$ cat src/rtl/ibex_fp_wb_arbiter_pkg.sv
// Shared types for the FP register-file writeback path.
// Requester encoding doubles as the round-robin priority value.
package ibex_fp_pkg;

    localparam int FP_REG_ADDR_W = 5;
    localparam int FP_NUM_REGS   = 1 << FP_REG_ADDR_W;

    typedef enum logic {
        FP_WB_FPU = 1'b0,
        FP_WB_LSU = 1'b1
    } fp_wb_src_e;

endpackage

$ cat src/rtl/ibex_fp_wb_arbiter_if.sv
// Writeback requesters, issue-stage scoreboard access and W1 port.
// master drives requests/issue info, slave is the arbiter.
interface ibex_fp_wb_arbiter_if #(
    parameter int DataWidth = 16
);
    import ibex_fp_pkg::*;

    logic                     fpu_valid_i;
    logic                     fpu_ready_o;
    logic [FP_REG_ADDR_W-1:0] fpu_waddr_i;
    logic [DataWidth-1:0]     fpu_wdata_i;
    logic                     lsu_valid_i;
    logic                     lsu_ready_o;
    logic [FP_REG_ADDR_W-1:0] lsu_waddr_i;
    logic [DataWidth-1:0]     lsu_wdata_i;
    logic                     issue_valid_i;
    logic [FP_REG_ADDR_W-1:0] issue_rd_i;
    logic [FP_REG_ADDR_W-1:0] chk_rs1_i;
    logic [FP_REG_ADDR_W-1:0] chk_rs2_i;
    logic [FP_REG_ADDR_W-1:0] chk_rd_i;
    logic                     hazard_o;
    logic [FP_NUM_REGS-1:0]   busy_o;
    logic [FP_REG_ADDR_W-1:0] fp_waddr_o;
    logic [DataWidth-1:0]     fp_wdata_o;
    logic                     fp_we_o;
    logic                     err_o;

    modport master (
        output fpu_valid_i, fpu_waddr_i, fpu_wdata_i,
        output lsu_valid_i, lsu_waddr_i, lsu_wdata_i,
        output issue_valid_i, issue_rd_i,
        output chk_rs1_i, chk_rs2_i, chk_rd_i,
        input  fpu_ready_o, lsu_ready_o,
        input  hazard_o, busy_o,
        input  fp_waddr_o, fp_wdata_o, fp_we_o, err_o
    );

    modport slave (
        input  fpu_valid_i, fpu_waddr_i, fpu_wdata_i,
        input  lsu_valid_i, lsu_waddr_i, lsu_wdata_i,
        input  issue_valid_i, issue_rd_i,
        input  chk_rs1_i, chk_rs2_i, chk_rd_i,
        output fpu_ready_o, lsu_ready_o,
        output hazard_o, busy_o,
        output fp_waddr_o, fp_wdata_o, fp_we_o, err_o
    );

endinterface

$ cat src/rtl/ibex_fp_wb_arbiter_scoreboard.sv
// Pending-write scoreboard for FP registers: set on issue,
// clear on register-file write, set wins on collision.
module ibex_fp_scoreboard
    import ibex_fp_pkg::*;
#(
    parameter bit WrenCheck = 1'b0
) (
    input  logic                     clk,
    input  logic                     rst_n,
    input  logic                     set_valid,
    input  logic [FP_REG_ADDR_W-1:0] set_addr,
    input  logic                     clr_valid,
    input  logic [FP_REG_ADDR_W-1:0] clr_addr,
    input  logic [FP_REG_ADDR_W-1:0] chk_a,
    input  logic [FP_REG_ADDR_W-1:0] chk_b,
    input  logic [FP_REG_ADDR_W-1:0] chk_c,
    output logic [FP_NUM_REGS-1:0]   busy,
    output logic                     hazard,
    output logic                     err
);

    logic [FP_NUM_REGS-1:0] busy_q;
    logic [FP_NUM_REGS-1:0] busy_d;
    logic                   set_en;
    logic                   clr_en;

    assign set_en = set_valid & (set_addr != '0);
    assign clr_en = clr_valid & (clr_addr != '0);

    always_comb begin
        busy_d = busy_q;
        if (clr_en) busy_d[clr_addr] = 1'b0;
        if (set_en) busy_d[set_addr] = 1'b1;
        busy_d[0] = 1'b0;
    end

    always_ff @(posedge clk or negedge rst_n) begin
        if (!rst_n) busy_q <= '0;
        else        busy_q <= busy_d;
    end

    assign busy   = busy_q;
    assign hazard = busy_q[chk_a] | busy_q[chk_b] | busy_q[chk_c];

    generate
        if (WrenCheck) begin : g_err
            logic err_q;
            logic err_d;
            logic same;

            assign same  = clr_en & (clr_addr == set_addr);
            assign err_d = (set_en & busy_q[set_addr] & ~same)
                         | (clr_en & ~busy_q[clr_addr]);

            always_ff @(posedge clk or negedge rst_n) begin
                if (!rst_n) err_q <= 1'b0;
                else        err_q <= err_d;
            end

            assign err = err_q;
        end else begin : g_no_err
            assign err = 1'b0;
        end
    endgenerate

endmodule

$ cat src/rtl/ibex_fp_wb_arbiter.sv
// FP register-file W1 arbiter between FPU and FP load results,
// with round-robin on contention and a registered write port.
module ibex_fp_wb_arbiter
    import ibex_fp_pkg::*;
#(
    parameter int DataWidth = 16,
    parameter bit WrenCheck = 1'b0
) (
    input  logic                clk_i,
    input  logic                rst_ni,
    ibex_fp_wb_arbiter_if.slave bus
);

    fp_wb_src_e               prio_q;
    logic                     contested;
    logic                     grant_fpu;
    logic                     grant_lsu;
    logic [FP_REG_ADDR_W-1:0] gnt_addr;
    logic [DataWidth-1:0]     gnt_data;
    logic [FP_REG_ADDR_W-1:0] waddr_q;
    logic [DataWidth-1:0]     wdata_q;
    logic                     we_q;

    // A requester is only held off when the other one is valid and owns priority.
    assign contested       = bus.fpu_valid_i & bus.lsu_valid_i;
    assign bus.fpu_ready_o = ~(bus.lsu_valid_i & (prio_q == FP_WB_LSU));
    assign bus.lsu_ready_o = ~(bus.fpu_valid_i & (prio_q == FP_WB_FPU));

    assign grant_fpu = bus.fpu_valid_i & bus.fpu_ready_o;
    assign grant_lsu = bus.lsu_valid_i & bus.lsu_ready_o;
    assign gnt_addr  = grant_fpu ? bus.fpu_waddr_i : bus.lsu_waddr_i;
    assign gnt_data  = grant_fpu ? bus.fpu_wdata_i : bus.lsu_wdata_i;

    always_ff @(posedge clk_i or negedge rst_ni) begin
        if (!rst_ni) begin
            prio_q  <= FP_WB_FPU;
            waddr_q <= '0;
            wdata_q <= '0;
            we_q    <= 1'b0;
        end else begin
            we_q <= 1'b0;
            if (grant_fpu | grant_lsu) begin
                waddr_q <= gnt_addr;
                wdata_q <= gnt_data;
                we_q    <= (gnt_addr != '0);
            end
            if (contested) begin
                prio_q <= grant_fpu ? FP_WB_LSU : FP_WB_FPU;
            end
        end
    end

    assign bus.fp_waddr_o = waddr_q;
    assign bus.fp_wdata_o = wdata_q;
    assign bus.fp_we_o    = we_q;

    ibex_fp_scoreboard #(
        .WrenCheck (WrenCheck)
    ) u_scoreboard (
        .clk       (clk_i),
        .rst_n     (rst_ni),
        .set_valid (bus.issue_valid_i),
        .set_addr  (bus.issue_rd_i),
        .clr_valid (we_q),
        .clr_addr  (waddr_q),
        .chk_a     (bus.chk_rs1_i),
        .chk_b     (bus.chk_rs2_i),
        .chk_c     (bus.chk_rd_i),
        .busy      (bus.busy_o),
        .hazard    (bus.hazard_o),
        .err       (bus.err_o)
    );

endmodule

$ cat src/flat_wrapper.sv
// flat-port wrapper written by rule: the top's interface ports become plain ports
module ibex_fp_wb_arbiter_flat import ibex_fp_pkg::*;
#(
    parameter int DataWidth = 16,
    parameter bit WrenCheck = 1'b0
)
  (clk_i, rst_ni, bus_fpu_valid_i, bus_fpu_waddr_i, bus_fpu_wdata_i, bus_lsu_valid_i, bus_lsu_waddr_i, bus_lsu_wdata_i, bus_issue_valid_i, bus_issue_rd_i, bus_chk_rs1_i, bus_chk_rs2_i, bus_chk_rd_i, bus_fpu_ready_o, bus_lsu_ready_o, bus_hazard_o, bus_busy_o, bus_fp_waddr_o, bus_fp_wdata_o, bus_fp_we_o, bus_err_o);
  ibex_fp_wb_arbiter_if #(.DataWidth(DataWidth)) bus_i ();
  input  logic clk_i;
  input  logic rst_ni;
  input wire logic [$bits(bus_i.fpu_valid_i)-1:0] bus_fpu_valid_i;
  input wire logic [$bits(bus_i.fpu_waddr_i)-1:0] bus_fpu_waddr_i;
  input wire logic [$bits(bus_i.fpu_wdata_i)-1:0] bus_fpu_wdata_i;
  input wire logic [$bits(bus_i.lsu_valid_i)-1:0] bus_lsu_valid_i;
  input wire logic [$bits(bus_i.lsu_waddr_i)-1:0] bus_lsu_waddr_i;
  input wire logic [$bits(bus_i.lsu_wdata_i)-1:0] bus_lsu_wdata_i;
  input wire logic [$bits(bus_i.issue_valid_i)-1:0] bus_issue_valid_i;
  input wire logic [$bits(bus_i.issue_rd_i)-1:0] bus_issue_rd_i;
  input wire logic [$bits(bus_i.chk_rs1_i)-1:0] bus_chk_rs1_i;
  input wire logic [$bits(bus_i.chk_rs2_i)-1:0] bus_chk_rs2_i;
  input wire logic [$bits(bus_i.chk_rd_i)-1:0] bus_chk_rd_i;
  output wire logic [$bits(bus_i.fpu_ready_o)-1:0] bus_fpu_ready_o;
  output wire logic [$bits(bus_i.lsu_ready_o)-1:0] bus_lsu_ready_o;
  output wire logic [$bits(bus_i.hazard_o)-1:0] bus_hazard_o;
  output wire logic [$bits(bus_i.busy_o)-1:0] bus_busy_o;
  output wire logic [$bits(bus_i.fp_waddr_o)-1:0] bus_fp_waddr_o;
  output wire logic [$bits(bus_i.fp_wdata_o)-1:0] bus_fp_wdata_o;
  output wire logic [$bits(bus_i.fp_we_o)-1:0] bus_fp_we_o;
  output wire logic [$bits(bus_i.err_o)-1:0] bus_err_o;
  assign bus_i.fpu_valid_i = bus_fpu_valid_i;
  assign bus_i.fpu_waddr_i = bus_fpu_waddr_i;
  assign bus_i.fpu_wdata_i = bus_fpu_wdata_i;
  assign bus_i.lsu_valid_i = bus_lsu_valid_i;
  assign bus_i.lsu_waddr_i = bus_lsu_waddr_i;
  assign bus_i.lsu_wdata_i = bus_lsu_wdata_i;
  assign bus_i.issue_valid_i = bus_issue_valid_i;
  assign bus_i.issue_rd_i = bus_issue_rd_i;
  assign bus_i.chk_rs1_i = bus_chk_rs1_i;
  assign bus_i.chk_rs2_i = bus_chk_rs2_i;
  assign bus_i.chk_rd_i = bus_chk_rd_i;
  assign bus_fpu_ready_o = bus_i.fpu_ready_o;
  assign bus_lsu_ready_o = bus_i.lsu_ready_o;
  assign bus_hazard_o = bus_i.hazard_o;
  assign bus_busy_o = bus_i.busy_o;
  assign bus_fp_waddr_o = bus_i.fp_waddr_o;
  assign bus_fp_wdata_o = bus_i.fp_wdata_o;
  assign bus_fp_we_o = bus_i.fp_we_o;
  assign bus_err_o = bus_i.err_o;
  ibex_fp_wb_arbiter #(.DataWidth(DataWidth), .WrenCheck(WrenCheck)) u_core (.clk_i(clk_i), .rst_ni(rst_ni), .bus(bus_i));
endmodule
$ cat config.mk
export PLATFORM = asap7
export DESIGN_NAME = ibex_fp_wb_arbiter_flat
export DESIGN_NICKNAME = d
export VERILOG_FILES = /design/src/rtl/ibex_fp_wb_arbiter_pkg.sv /design/src/rtl/ibex_fp_wb_arbiter_if.sv /design/src/rtl/ibex_fp_wb_arbiter_scoreboard.sv /design/src/rtl/ibex_fp_wb_arbiter.sv /design/src/flat_wrapper.sv
export SDC_FILE = /design/constraint.sdc
export NUM_CORES = 1
export LEC_CHECK = 0
export ABC_AREA = 1
export BUFFER_PORTS_ARGS = -buffer_cell BUFx2_ASAP7_75t_R
export CORE_MARGIN = 0.75
export CORE_UTILIZATION = 59
export CORNER = WC
export CTS_BUF_LIST = BUFx8_ASAP7_75t_R BUFx16f_ASAP7_75t_R
export DETAILED_ROUTE_END_ITERATION = 6
export GPL_ROUTABILITY_DRIVEN = 0
export PLACE_DENSITY_LB_ADDON = 0.1
export SETUP_SLACK_MARGIN = 30.0
export SLEW_MARGIN = 30
export SYNTH_ARGS = -nofsm -noshare
export SYNTH_HDL_FRONTEND = slang
export SYNTH_SLANG_ARGS = --single-unit
export TNS_END_PERCENT = 5
$ cat constraint.sdc
# times in ps, capacitances in fF
create_clock -name clk_i -period 580 [get_ports clk_i]
set_input_delay 116 -clock clk_i [delete_from_list [all_inputs] [get_ports clk_i]]
set_output_delay 116 -clock clk_i [all_outputs]
set_load 5 [all_outputs]
==> flow_metrics.py, run 1 <==
metrics = {
    "run_status": {
        "status": "finished, final reports clean",
    },
    "cells_and_area": {
        "nFillCells": 603,
        "design_area_um2": 74.7,
        "nets": 736,
        "register_area_um2": 20.5,
        "drive_gt1_share_pct": 32.4,
        "n_antenna_cell": 0,
        "multi_input_area_um2": 33.3,
        "areaGrowthSynthToFinish_pct": 21.3,
    },
    "yosys": {
        "synth_cell_types": 31,
        "synth.top_cell.area_share_pct": 33.2,
        "yosys.area.top_type": "DFFASRHQNx1",
        "synth_ff_type": "DFFASRHQNx1",
        "yosysWarningCount": 1,
        "yosysSeqAreaShare_pct": 33.2,
        "synthTopCellsByArea": "DFFASRHQNx1 (33%), OAI21x1 (9.9%), NOR2x1 (9.8%)",
        "syn-instance-count": 490,
        "synthTopCellsByCount": "INVx1 (71), NOR2x1 (69), DFFASRHQNx1 (54)",
        "synth_area_um2": 61.6,
        "async_flop_share_pct": 100,
        "synth_most_common_cell": "INVx1",
        "post_synth.cell_area_avg_um2": 0.126,
        "ys_seq_elements": 54,
    },
    "clock_network": {
        "root_buffer": "BUFx8",
        "htreeDepth": 2,
        "path_clk_slew_ps": 29,
        "clock_sinks": 54,
        "hold_buffers": 0,
        "cts_max_path_buffers": 2,
        "clk_latency_ps": 72,
        "cts_buffers": 5,
        "cts_tree": "built",
    },
    "global_routing": {
        "grt-ovfl-total": 0,
        "first_global_vias": 4832,
        "grt_usage_pct": 12.6,
        "grt_max_degree": 31,
        "grt_first_pass_wirelength_um": 2240,
    },
    "placement": {
        "placed_area_um2": 72.6,
        "dp_hpwl_um": 1190,
        "io_buffers": 122,
    },
    "timing": {
        "min_period_ps": 537,
        "setup_viol": 0,
        "timing.clock.skew_ps": 4.88,
        "tightest_slew_ps": 203,
        "hold_violations": 0,
        "finalCritPeriodShare_pct": 92.6,
        "maxSlewHeadroom_pct": 36.5,
        "tns_ps": 0,
        "rsz0062_at_grt": "no",
        "slew_violations": 0,
        "fmax_mhz": 1860,
    },
    "hold_path": {
        "hold_path.class": "primary input to asynchronous set/reset pin",
    },
    "floorplan": {
        "fp-row-count": 37,
        "core_um2": 102,
        "start_util_pct": 60.4,
        "io_pins": 125,
        "dieArea_um2": 137,
        "die_h_um": 11.7,
        "fp.dieW_um": 11.7,
    },
    "setup_path": {
        "crit_type": "primary input to output pin",
        "start_kind": "primary input",
        "rrSetupSlack_ps": 207,
        "critPathRequiredTime_ps": 464,
        "critPathArrivalTime_ps": 421,
        "crit_fanout": 8,
        "end_kind": "output pin",
    },
    "routing": {
        "avgRoutedWirePerCell_um": 1.91,
        "wl_um": 1420,
        "firstDrtPassIters": 4,
        "viasPerCell": 6.85,
        "antenna_left": 0,
        "post-route-drc-count": 0,
        "drt_iter0_drc": 129,
        "vias": 5086,
    },
    "power_and_ir_drop": {
        "power_density_nw_per_um2": 5420,
        "power.leakage_nw": 667,
        "peakVddDrop_uv": 2090,
    },
    "flow_run": {
        "drv_cap": 0,
    },
}
## path summary, 6_finish.rpt
check,from,end,cells after the start
max reg2reg,u_core.prio_q,u_core.bus.fp_we_o,7
min in group clk_i,bus_fpu_wdata_i[2],u_core.bus.fp_wdata_o[2],2
min,rst_ni,u_core.bus.fp_waddr_o[0],1
min reg2reg,u_core.bus.fp_wdata_o[1],u_core.bus.fp_wdata_o[1],2
max in group asynchronous,rst_ni,u_core.bus.fp_wdata_o[6],2
max,bus_chk_rd_i[0],bus_hazard_o,10
## per-layer routing
metal  vias to the layer above  routed length [um]  global-route usage [%]
M1                        1932                   -                       -
M2                        2658                 469                    28.3
M3                         414                 715                    26.6
M4                          82                 166                    3.06
M5                           0                  68                    3.63
M6                           0                   0                       0
M7                           -                   0                       0
## final cells by class
cell class	instances	area share, %
Clock buffer	5	1.17
Clock inverter	2	0.156
Inverter	88	5.80
Multi-Input combinational cell	319	44.6
Sequential cell	54	27.4
Tap cell	74	2.89
Tie cell	56	3.28
Timing Repair Buffer	145	14.7
## power by group
part	total (mW)	leakage, nW	switching, mW	internal [mW]
registers	0.134	128	0.0273	0.107
clock network	0.0506	17.9	0.0268	0.0238
logic	0.220	521	0.130	0.0892
total	0.405	667	0.184	0.220
## logic make-up (layout without fill, tap and decap cells)
logic type / Yosys count / after routing / share of synthesized area (%)
flip-flops: 54 / 54 / 33.2
AO/OA/AOI/OAI: 180 / 180 / 33.3
AND/OR/NAND/NOR: 139 / 139 / 20.8
other: 2 / 56 / 0.142
buffers and inverters: 115 / 240 / 12.5
## worst max-delay path, cell delays in order
cell     delay (ps)
BUFx2            51
BUFx3            53
NOR2x1           24
OAI21x1          26
AOI21x1          22
OAI21x1          25
AOI21x1          21
NOR2x1           29
NAND3x2          20
BUFx6f           32
## cells in the final DEF (no fill, tap or decap), types with 11 or more instances in the layout
| cell type | instances |
|---|---|
| BUFx3 | 11 |
| AO21x1 | 39 |
| INVx2 | 18 |
| AND3x1 | 37 |
| NAND2x1 | 13 |
| AOI21x1 | 26 |
| OA21x2 | 31 |
| NOR2x1 | 69 |
| AO221x1 | 16 |
| OAI21x1 | 52 |
| INVx1 | 68 |
| DFFASRHQNx1 | 54 |
| BUFx2 | 130 |
| TIEHIx1 | 54 |
## timing repair
item / CTS / global route
setup endpoints to repair: 1 / 1
resized for setup: 6 / 3
pin swaps: 0 / 2
setup buffers: 7 / 5
## sequential cells by signal, indices dropped and copies added, names as in the netlist
signal,cells
u_core.bus.fp_wdata_o,16
u_core.bus.fp_waddr_o,5
u_core.prio_q,1
u_core.bus.fp_we_o,1
u_core.u_scoreboard.busy,31
## stage by stage
step | setup WS [ps] | util, % | hold slack [ps] | power [mW] | cells
2_1_floorplan | 104 | - | 87.8 | 0.296 | 544
3_3_place_gp | 28.5 | 71.2 | 111 | 0.342 | 724
3_5_place_dp | 17.6 | 71.2 | 110 | 0.344 | 724
4_1_cts | 36.3 | 72.8 | 78.2 | 0.399 | 738
5_1_grt | 30.6 | 73.2 | 75.6 | 0.418 | 743
6_report | 43.1 | 73.2 | 77.1 | 0.405 | 743
(Power assumes the default switching activity.)
==> run 2, diff against run 1 <==
Settings changed: PLACE_DENSITY set to 0.88, PLACE_DENSITY_LB_ADDON 0.1 to unset.
==> run 2 against run 1 <==
Effect of this change:
- die area unchanged
- non-clock buffer count increased by 2
- flip-flop and latch count unchanged
- power increased by 0.89%
- largest cell class unchanged
- combinational power about the same
- global-route usage increased by 0.35 points
- setup slack improved by 3.8 ps
- critical endpoint unchanged
- critical path type unchanged
- critical path depth decreased by 1
- via count increased by 0.51%
- utilization increased by 0.37 points
- register-to-register slack got worse by 2 ps
==> flow_metrics.py, run 2 (synthesis results as in run 1) <==
metrics = {
    "run_status": {
        "status": "finished, final reports clean",
    },
    "global_routing": {
        "grt_first_pass_wirelength_um": 2290,
        "grt_usage_pct": 13.0,
        "first_global_vias": 4942,
        "grt_max_degree": 39,
        "grt-ovfl-total": 0,
    },
    "routing": {
        "wl_m3_um": 774,
        "wl_m4_um": 167,
        "post-route-drc-count": 0,
        "drt_iter0_drc": 47,
        "wl_m2_um": 446,
        "wl_um": 1440,
        "antenna_left": 0,
        "viasPerCell": 6.87,
        "avgRoutedWirePerCell_um": 1.93,
        "vias": 5112,
        "firstDrtPassIters": 4,
    },
    "setup_path": {
        "critPathRequiredTime_ps": 464,
        "crit_fanout": 16,
        "crit_type": "primary input to output pin",
        "r2r_cells": 4,
        "critPathArrivalTime_ps": 417,
        "crit_end": "bus_hazard_o",
        "r2r-end": "u_core.bus.fp_wdata_o[11]",
        "end_kind": "output pin",
        "setup.worst_path.start": "bus_chk_rs1_i[0]",
        "r2r-start": "u_core.prio_q",
        "rrSetupSlack_ps": 205,
        "start_kind": "primary input",
    },
    "floorplan": {
        "start_util_pct": 60.4,
        "core_um2": 102,
        "fp-row-count": 37,
        "dieArea_um2": 137,
        "io_pins": 125,
        "die_h_um": 11.7,
        "fp.dieW_um": 11.7,
    },
    "timing": {
        "maxSlewHeadroom_pct": 45.8,
        "rsz0062_at_grt": "no",
        "min_period_ps": 533,
        "finalCritPeriodShare_pct": 91.9,
        "setup_viol": 0,
        "tns_ps": 0,
        "tightest_slew_ps": 174,
        "timing.clock.skew_ps": 3.53,
        "slew_violations": 0,
        "holdWs_ps": 69.1,
        "hold_violations": 0,
        "fmax_mhz": 1880,
    },
    "cells_and_area": {
        "areaGrowthSynthToFinish_pct": 21.9,
        "layout_commonest_cell": "BUFx2",
        "largest_register_ffs": 31,
        "n_antenna_cell": 0,
        "layout_common_cells": "BUFx2 (131), INVx1 (70), NOR2x1 (69)",
        "nets": 738,
        "drive_gt1_share_pct": 32.2,
    },
    "power_and_ir_drop": {
        "power.leakage_nw": 676,
        "peakVddDrop_uv": 2300,
        "power_density_nw_per_um2": 5440,
    },
    "flow_run": {
        "drv_cap": 0,
    },
    "clock_network": {
        "root_buffer": "BUFx8",
        "cts_max_path_buffers": 2,
        "cts_tree": "built",
        "path_clk_slew_ps": 25,
        "clock_sinks": 54,
        "htreeDepth": 2,
        "clk_latency_ps": 69,
        "cts_buffers": 5,
    },
    "placement": {
        "dp_hpwl_um": 1220,
        "io_buffers": 122,
    },
    "hold_path": {
        "hold_path.class": "primary input to asynchronous set/reset pin",
    },
}
[run 2: cell count changes in the layout (fill, tap and decap cells not counted), sizes merged]
cell	change
BUF	+3
INV	-2
[run 2: worst max-delay path, cell delays in order]
cell,delay [ps]
BUFx2,53
INVx8,39
AO21x1,41
AO21x1,37
NAND2x1,19
AND2x2,32
OAI21x1,23
NAND3x2,24
BUFx6f,32
[run 2: through the flow]
stage | instance area, um^2 | utilization (%) | power (mW) | setup WS, ps | cells
after detailed placement | 72.7 | 71.3 | 0.345 | 30.1 | 724
after floorplan | 63.9 | - | 0.296 | 104 | 544
after global routing | 75.1 | 73.6 | 0.421 | 30.2 | 744
final | 75.1 | 73.6 | 0.408 | 46.9 | 744
after global placement | 72.4 | 71.0 | 0.342 | 32.0 | 721
after CTS | 74.1 | 72.7 | 0.401 | 31.9 | 735
[run 2: what timing repair did]
action                                  4_1_cts  5_1_grt
setup buffers                                 5        9
pin swaps                                     0        1
endpoints found under the setup margin        1        1
resized for setup                             1        8
hold buffers                                  0        0
[run 2: how the worst min path moves through the flow]
stage                              start                         to  slack [ps]  cells past startpoint
2_1_floorplan                     rst_ni   u_core.bus.fp_waddr_o[0]          88                      0
3_3_place_gp    u_core.bus.fp_wdata_o[3]   u_core.bus.fp_wdata_o[3]         111                      2
3_5_place_dp   u_core.bus.fp_wdata_o[14]  u_core.bus.fp_wdata_o[14]         111                      2
4_1_cts                           rst_ni  u_core.bus.fp_wdata_o[15]          71                      1
5_1_grt                           rst_ni   u_core.bus.fp_wdata_o[1]          72                      1
6_report                          rst_ni  u_core.bus.fp_wdata_o[15]          69                      1
[run 2: layout make-up]
class                      instances  area, um^2
sequential                        54        20.5
multi-input combinational        319        33.3
timing repair buffer             147        11.3
tie                               56        2.45
clock buffer                       6        1.05
fill                             553        26.9
tap                               74        2.16
inverter                          88        4.32
[run 2: report_power, final]
part	switching (mW)	internal (mW)	total, mW
clock	0.0249	0.0276	0.0525
sequential	0.0270	0.107	0.134
combinational	0.131	0.0897	0.222
[run 2: routing by layer]
| metal | part of all wire [%] | GRT usage (%) | vias to the layer above |
|---|---|---|---|
| M5 | 3.3 | 3.02 | 0 |
| M2 | 31 | 26.3 | 2724 |
| M1 | - | - | 1935 |
| M6 | 0 | 0 | 0 |
| M7 | 0 | 0 | - |
| M4 | 12 | 4.24 | 65 |
| M3 | 54 | 29.3 | 388 |
==> run 3, diff against run 2 <==
Settings changed: CORE_UTILIZATION 59 to 50, PLACE_DENSITY 0.88 to 0.8.
Clock period 580 ps to 440 ps, I/O delays scaled along.
==> run 3 against run 2 <==
Effect of this change:
- count of clock-buffer cells in the layout is the same
- sequential power grew 34%
- the flow now finishes with violations (setup timing)
- die area grew 16%
==> flow_metrics.py, run 3 (synthesis results as in run 1) <==
metrics = {
    "timing": {
        "rsz0062_at_grt": "yes",
        "slew_violations": 0,
        "tightest_slew_ps": 169,
        "timing.clock.skew_ps": 3.77,
        "finalCritPeriodShare_pct": 113,
        "min_period_ps": 497,
        "holdWs_ps": 42.3,
        "setup_viol": 1,
        "hold_violations": 0,
        "setup_slack_ps": -56.8,
        "fmax_mhz": 2010,
        "maxSlewHeadroom_pct": 47.1,
        "tns_ps": -56.8,
    },
    "routing": {
        "wl_um": 1430,
        "wl_m4_um": 160,
        "avgRoutedWirePerCell_um": 1.87,
        "vias": 5093,
        "drt_iter0_drc": 99,
        "wl_m3_um": 753,
        "post-route-drc-count": 0,
        "viasPerCell": 6.64,
        "wl_m2_um": 486,
        "antenna_left": 0,
        "firstDrtPassIters": 4,
    },
    "floorplan": {
        "fp.dieW_um": 12.6,
        "dieArea_um2": 159,
        "fp-row-count": 40,
        "core_um2": 120,
        "start_util_pct": 51.5,
        "die_h_um": 12.6,
        "io_pins": 125,
    },
    "setup_path": {
        "r2r_cells": 7,
        "crit_type": "flop to output pin",
        "critPathRequiredTime_ps": 352,
        "end_kind": "output pin",
        "r2r-end": "u_core.bus.fp_we_o",
        "crit_path_frequent_cell": "NAND2x1",
        "critPathArrivalTime_ps": 409,
        "rrSetupSlack_ps": 65,
        "start_kind": "flop",
        "crit_fanout": 3,
        "r2r-start": "u_core.prio_q",
        "critPathMaxStageDelay_ps": 118,
        "crit_chain": "INVx2 > OA21x2 > AOI21x1 > NAND2x1 > NAND2x1 > NAND2x1 > OAI21x1 > NAND3x2 > BUFx6f",
        "cp_slowest_cell": "DFFASRHQNx1",
    },
    "cells_and_area": {
        "nets": 754,
        "n_antenna_cell": 0,
        "layout_commonest_cell": "BUFx2",
        "drive_gt1_share_pct": 35.8,
        "layout_common_cells": "BUFx2 (146), NOR2x1 (69), INVx1 (58)",
        "largest_register_ffs": 31,
        "instances_no_fill": 767,
        "areaGrowthSynthToFinish_pct": 25.1,
    },
    "placement": {
        "dp_hpwl_um": 1240,
        "dp.cells": 757,
        "io_buffers": 122,
    },
    "power_and_ir_drop": {
        "power_density_nw_per_um2": 7150,
        "p_total_mw": 0.551,
        "power.leakage_nw": 708,
        "peakVddDrop_uv": 3810,
    },
    "flow_run": {
        "drv_cap": 0,
    },
    "global_routing": {
        "grt_usage_pct": 11.2,
        "grt_max_degree": 31,
        "grt-ovfl-total": 0,
        "first_global_vias": 5078,
        "grt_first_pass_wirelength_um": 2360,
    },
    "clock_network": {
        "cts_tree": "built",
        "htreeDepth": 2,
        "clock_sinks": 54,
        "path_clk_slew_ps": 28,
        "root_buffer": "BUFx8",
        "hold_buffers": 0,
        "cts_buffers": 5,
        "cts_max_path_buffers": 2,
        "clk_latency_ps": 70,
    },
    "run_status": {
        "violations": "setup timing",
        "status": "finished with violations",
    },
    "hold_path": {
        "hold_path.class": "primary input to asynchronous set/reset pin",
    },
}
-- run 3: changes by cell type in the layout (fill, tap and decap cells not counted), sizes merged --
| cell | delta |
|---|---|
| BUF | +16 |
| INV | +1 |
-- run 3: final cells by class --
cell class / count / area (um^2)
clock buffers: 6 / 1.05
multi-input cells: 319 / 33.4
fillers: 637 / 42.5
tie cells: 56 / 2.45
clock inverters: 1 / 0.0729
well taps: 80 / 2.33
inverters: 88 / 4.48
repair buffers: 163 / 12.8
flip-flops and latches: 54 / 20.5
-- run 3: worst max path at each step --
| stage | cells after the start | start | to | slack, ps |
|---|---|---|---|---|
| floorplan | 7 | u_core.u_scoreboard.busy[3] | bus_hazard_o | 23 |
| detailed placement | 9 | bus_chk_rs1_i[0] | bus_hazard_o | -32 |
| CTS | 9 | u_core.u_scoreboard.busy[8] | bus_hazard_o | -58 |
| finish | 9 | u_core.u_scoreboard.busy[11] | bus_hazard_o | -57 |
| global placement | 9 | bus_chk_rs1_i[0] | bus_hazard_o | -30 |
| global route | 8 | u_core.u_scoreboard.busy[1] | bus_hazard_o | -71 |
-- run 3: timing repair --
| item | in CTS | in global routing |
|---|---|---|
| endpoints found under the setup margin | 2 | 2 |
| cloned | 0 | 0 |
| gates resized for setup | 4 | 9 |
| endpoints found under the hold margin | 0 | 0 |
| pin swaps | 0 | 1 |
| setup buffers | 1 | 2 |
-- run 3: report_power, final --
group / switching, mW / total [mW] / internal [mW]
Combinational: 0.172 / 0.300 / 0.127
Sequential: 0.0387 / 0.180 / 0.141
Clock: 0.0343 / 0.0714 / 0.0371
Total: 0.246 / 0.551 / 0.305
-- run 3: stage by stage --
step	worst slack (ps)	util (%)	instance area, um^2
6_report	-56.8	64.5	77.1
5_1_grt	-71.5	64.5	77.1
4_1_cts	-58.5	64.2	76.7
3_5_place_dp	-31.9	63.0	75.3
3_3_place_gp	-29.6	63.0	75.3
2_1_floorplan	23.0	-	64.1
-- run 3: worst max-delay path: cells and delay by family, from the launching register on --
kind	cells	cell delay, ps
AOI/OAI and AO/OA	3	79
buffers and inverters	2	56
DFF	1	118
and+or+nand+nor	4	85
-- run 3: per-layer routing --
metal  GRT usage [%]  part of all wire (%)  vias up
M2              23.6                    34     2732
M1                 -                     -     1968
M3              24.5                    53      344
M4              3.90                    11       49
M6                 0                     0        0
M5              2.24                   2.3        0
M7                 0                     0        -
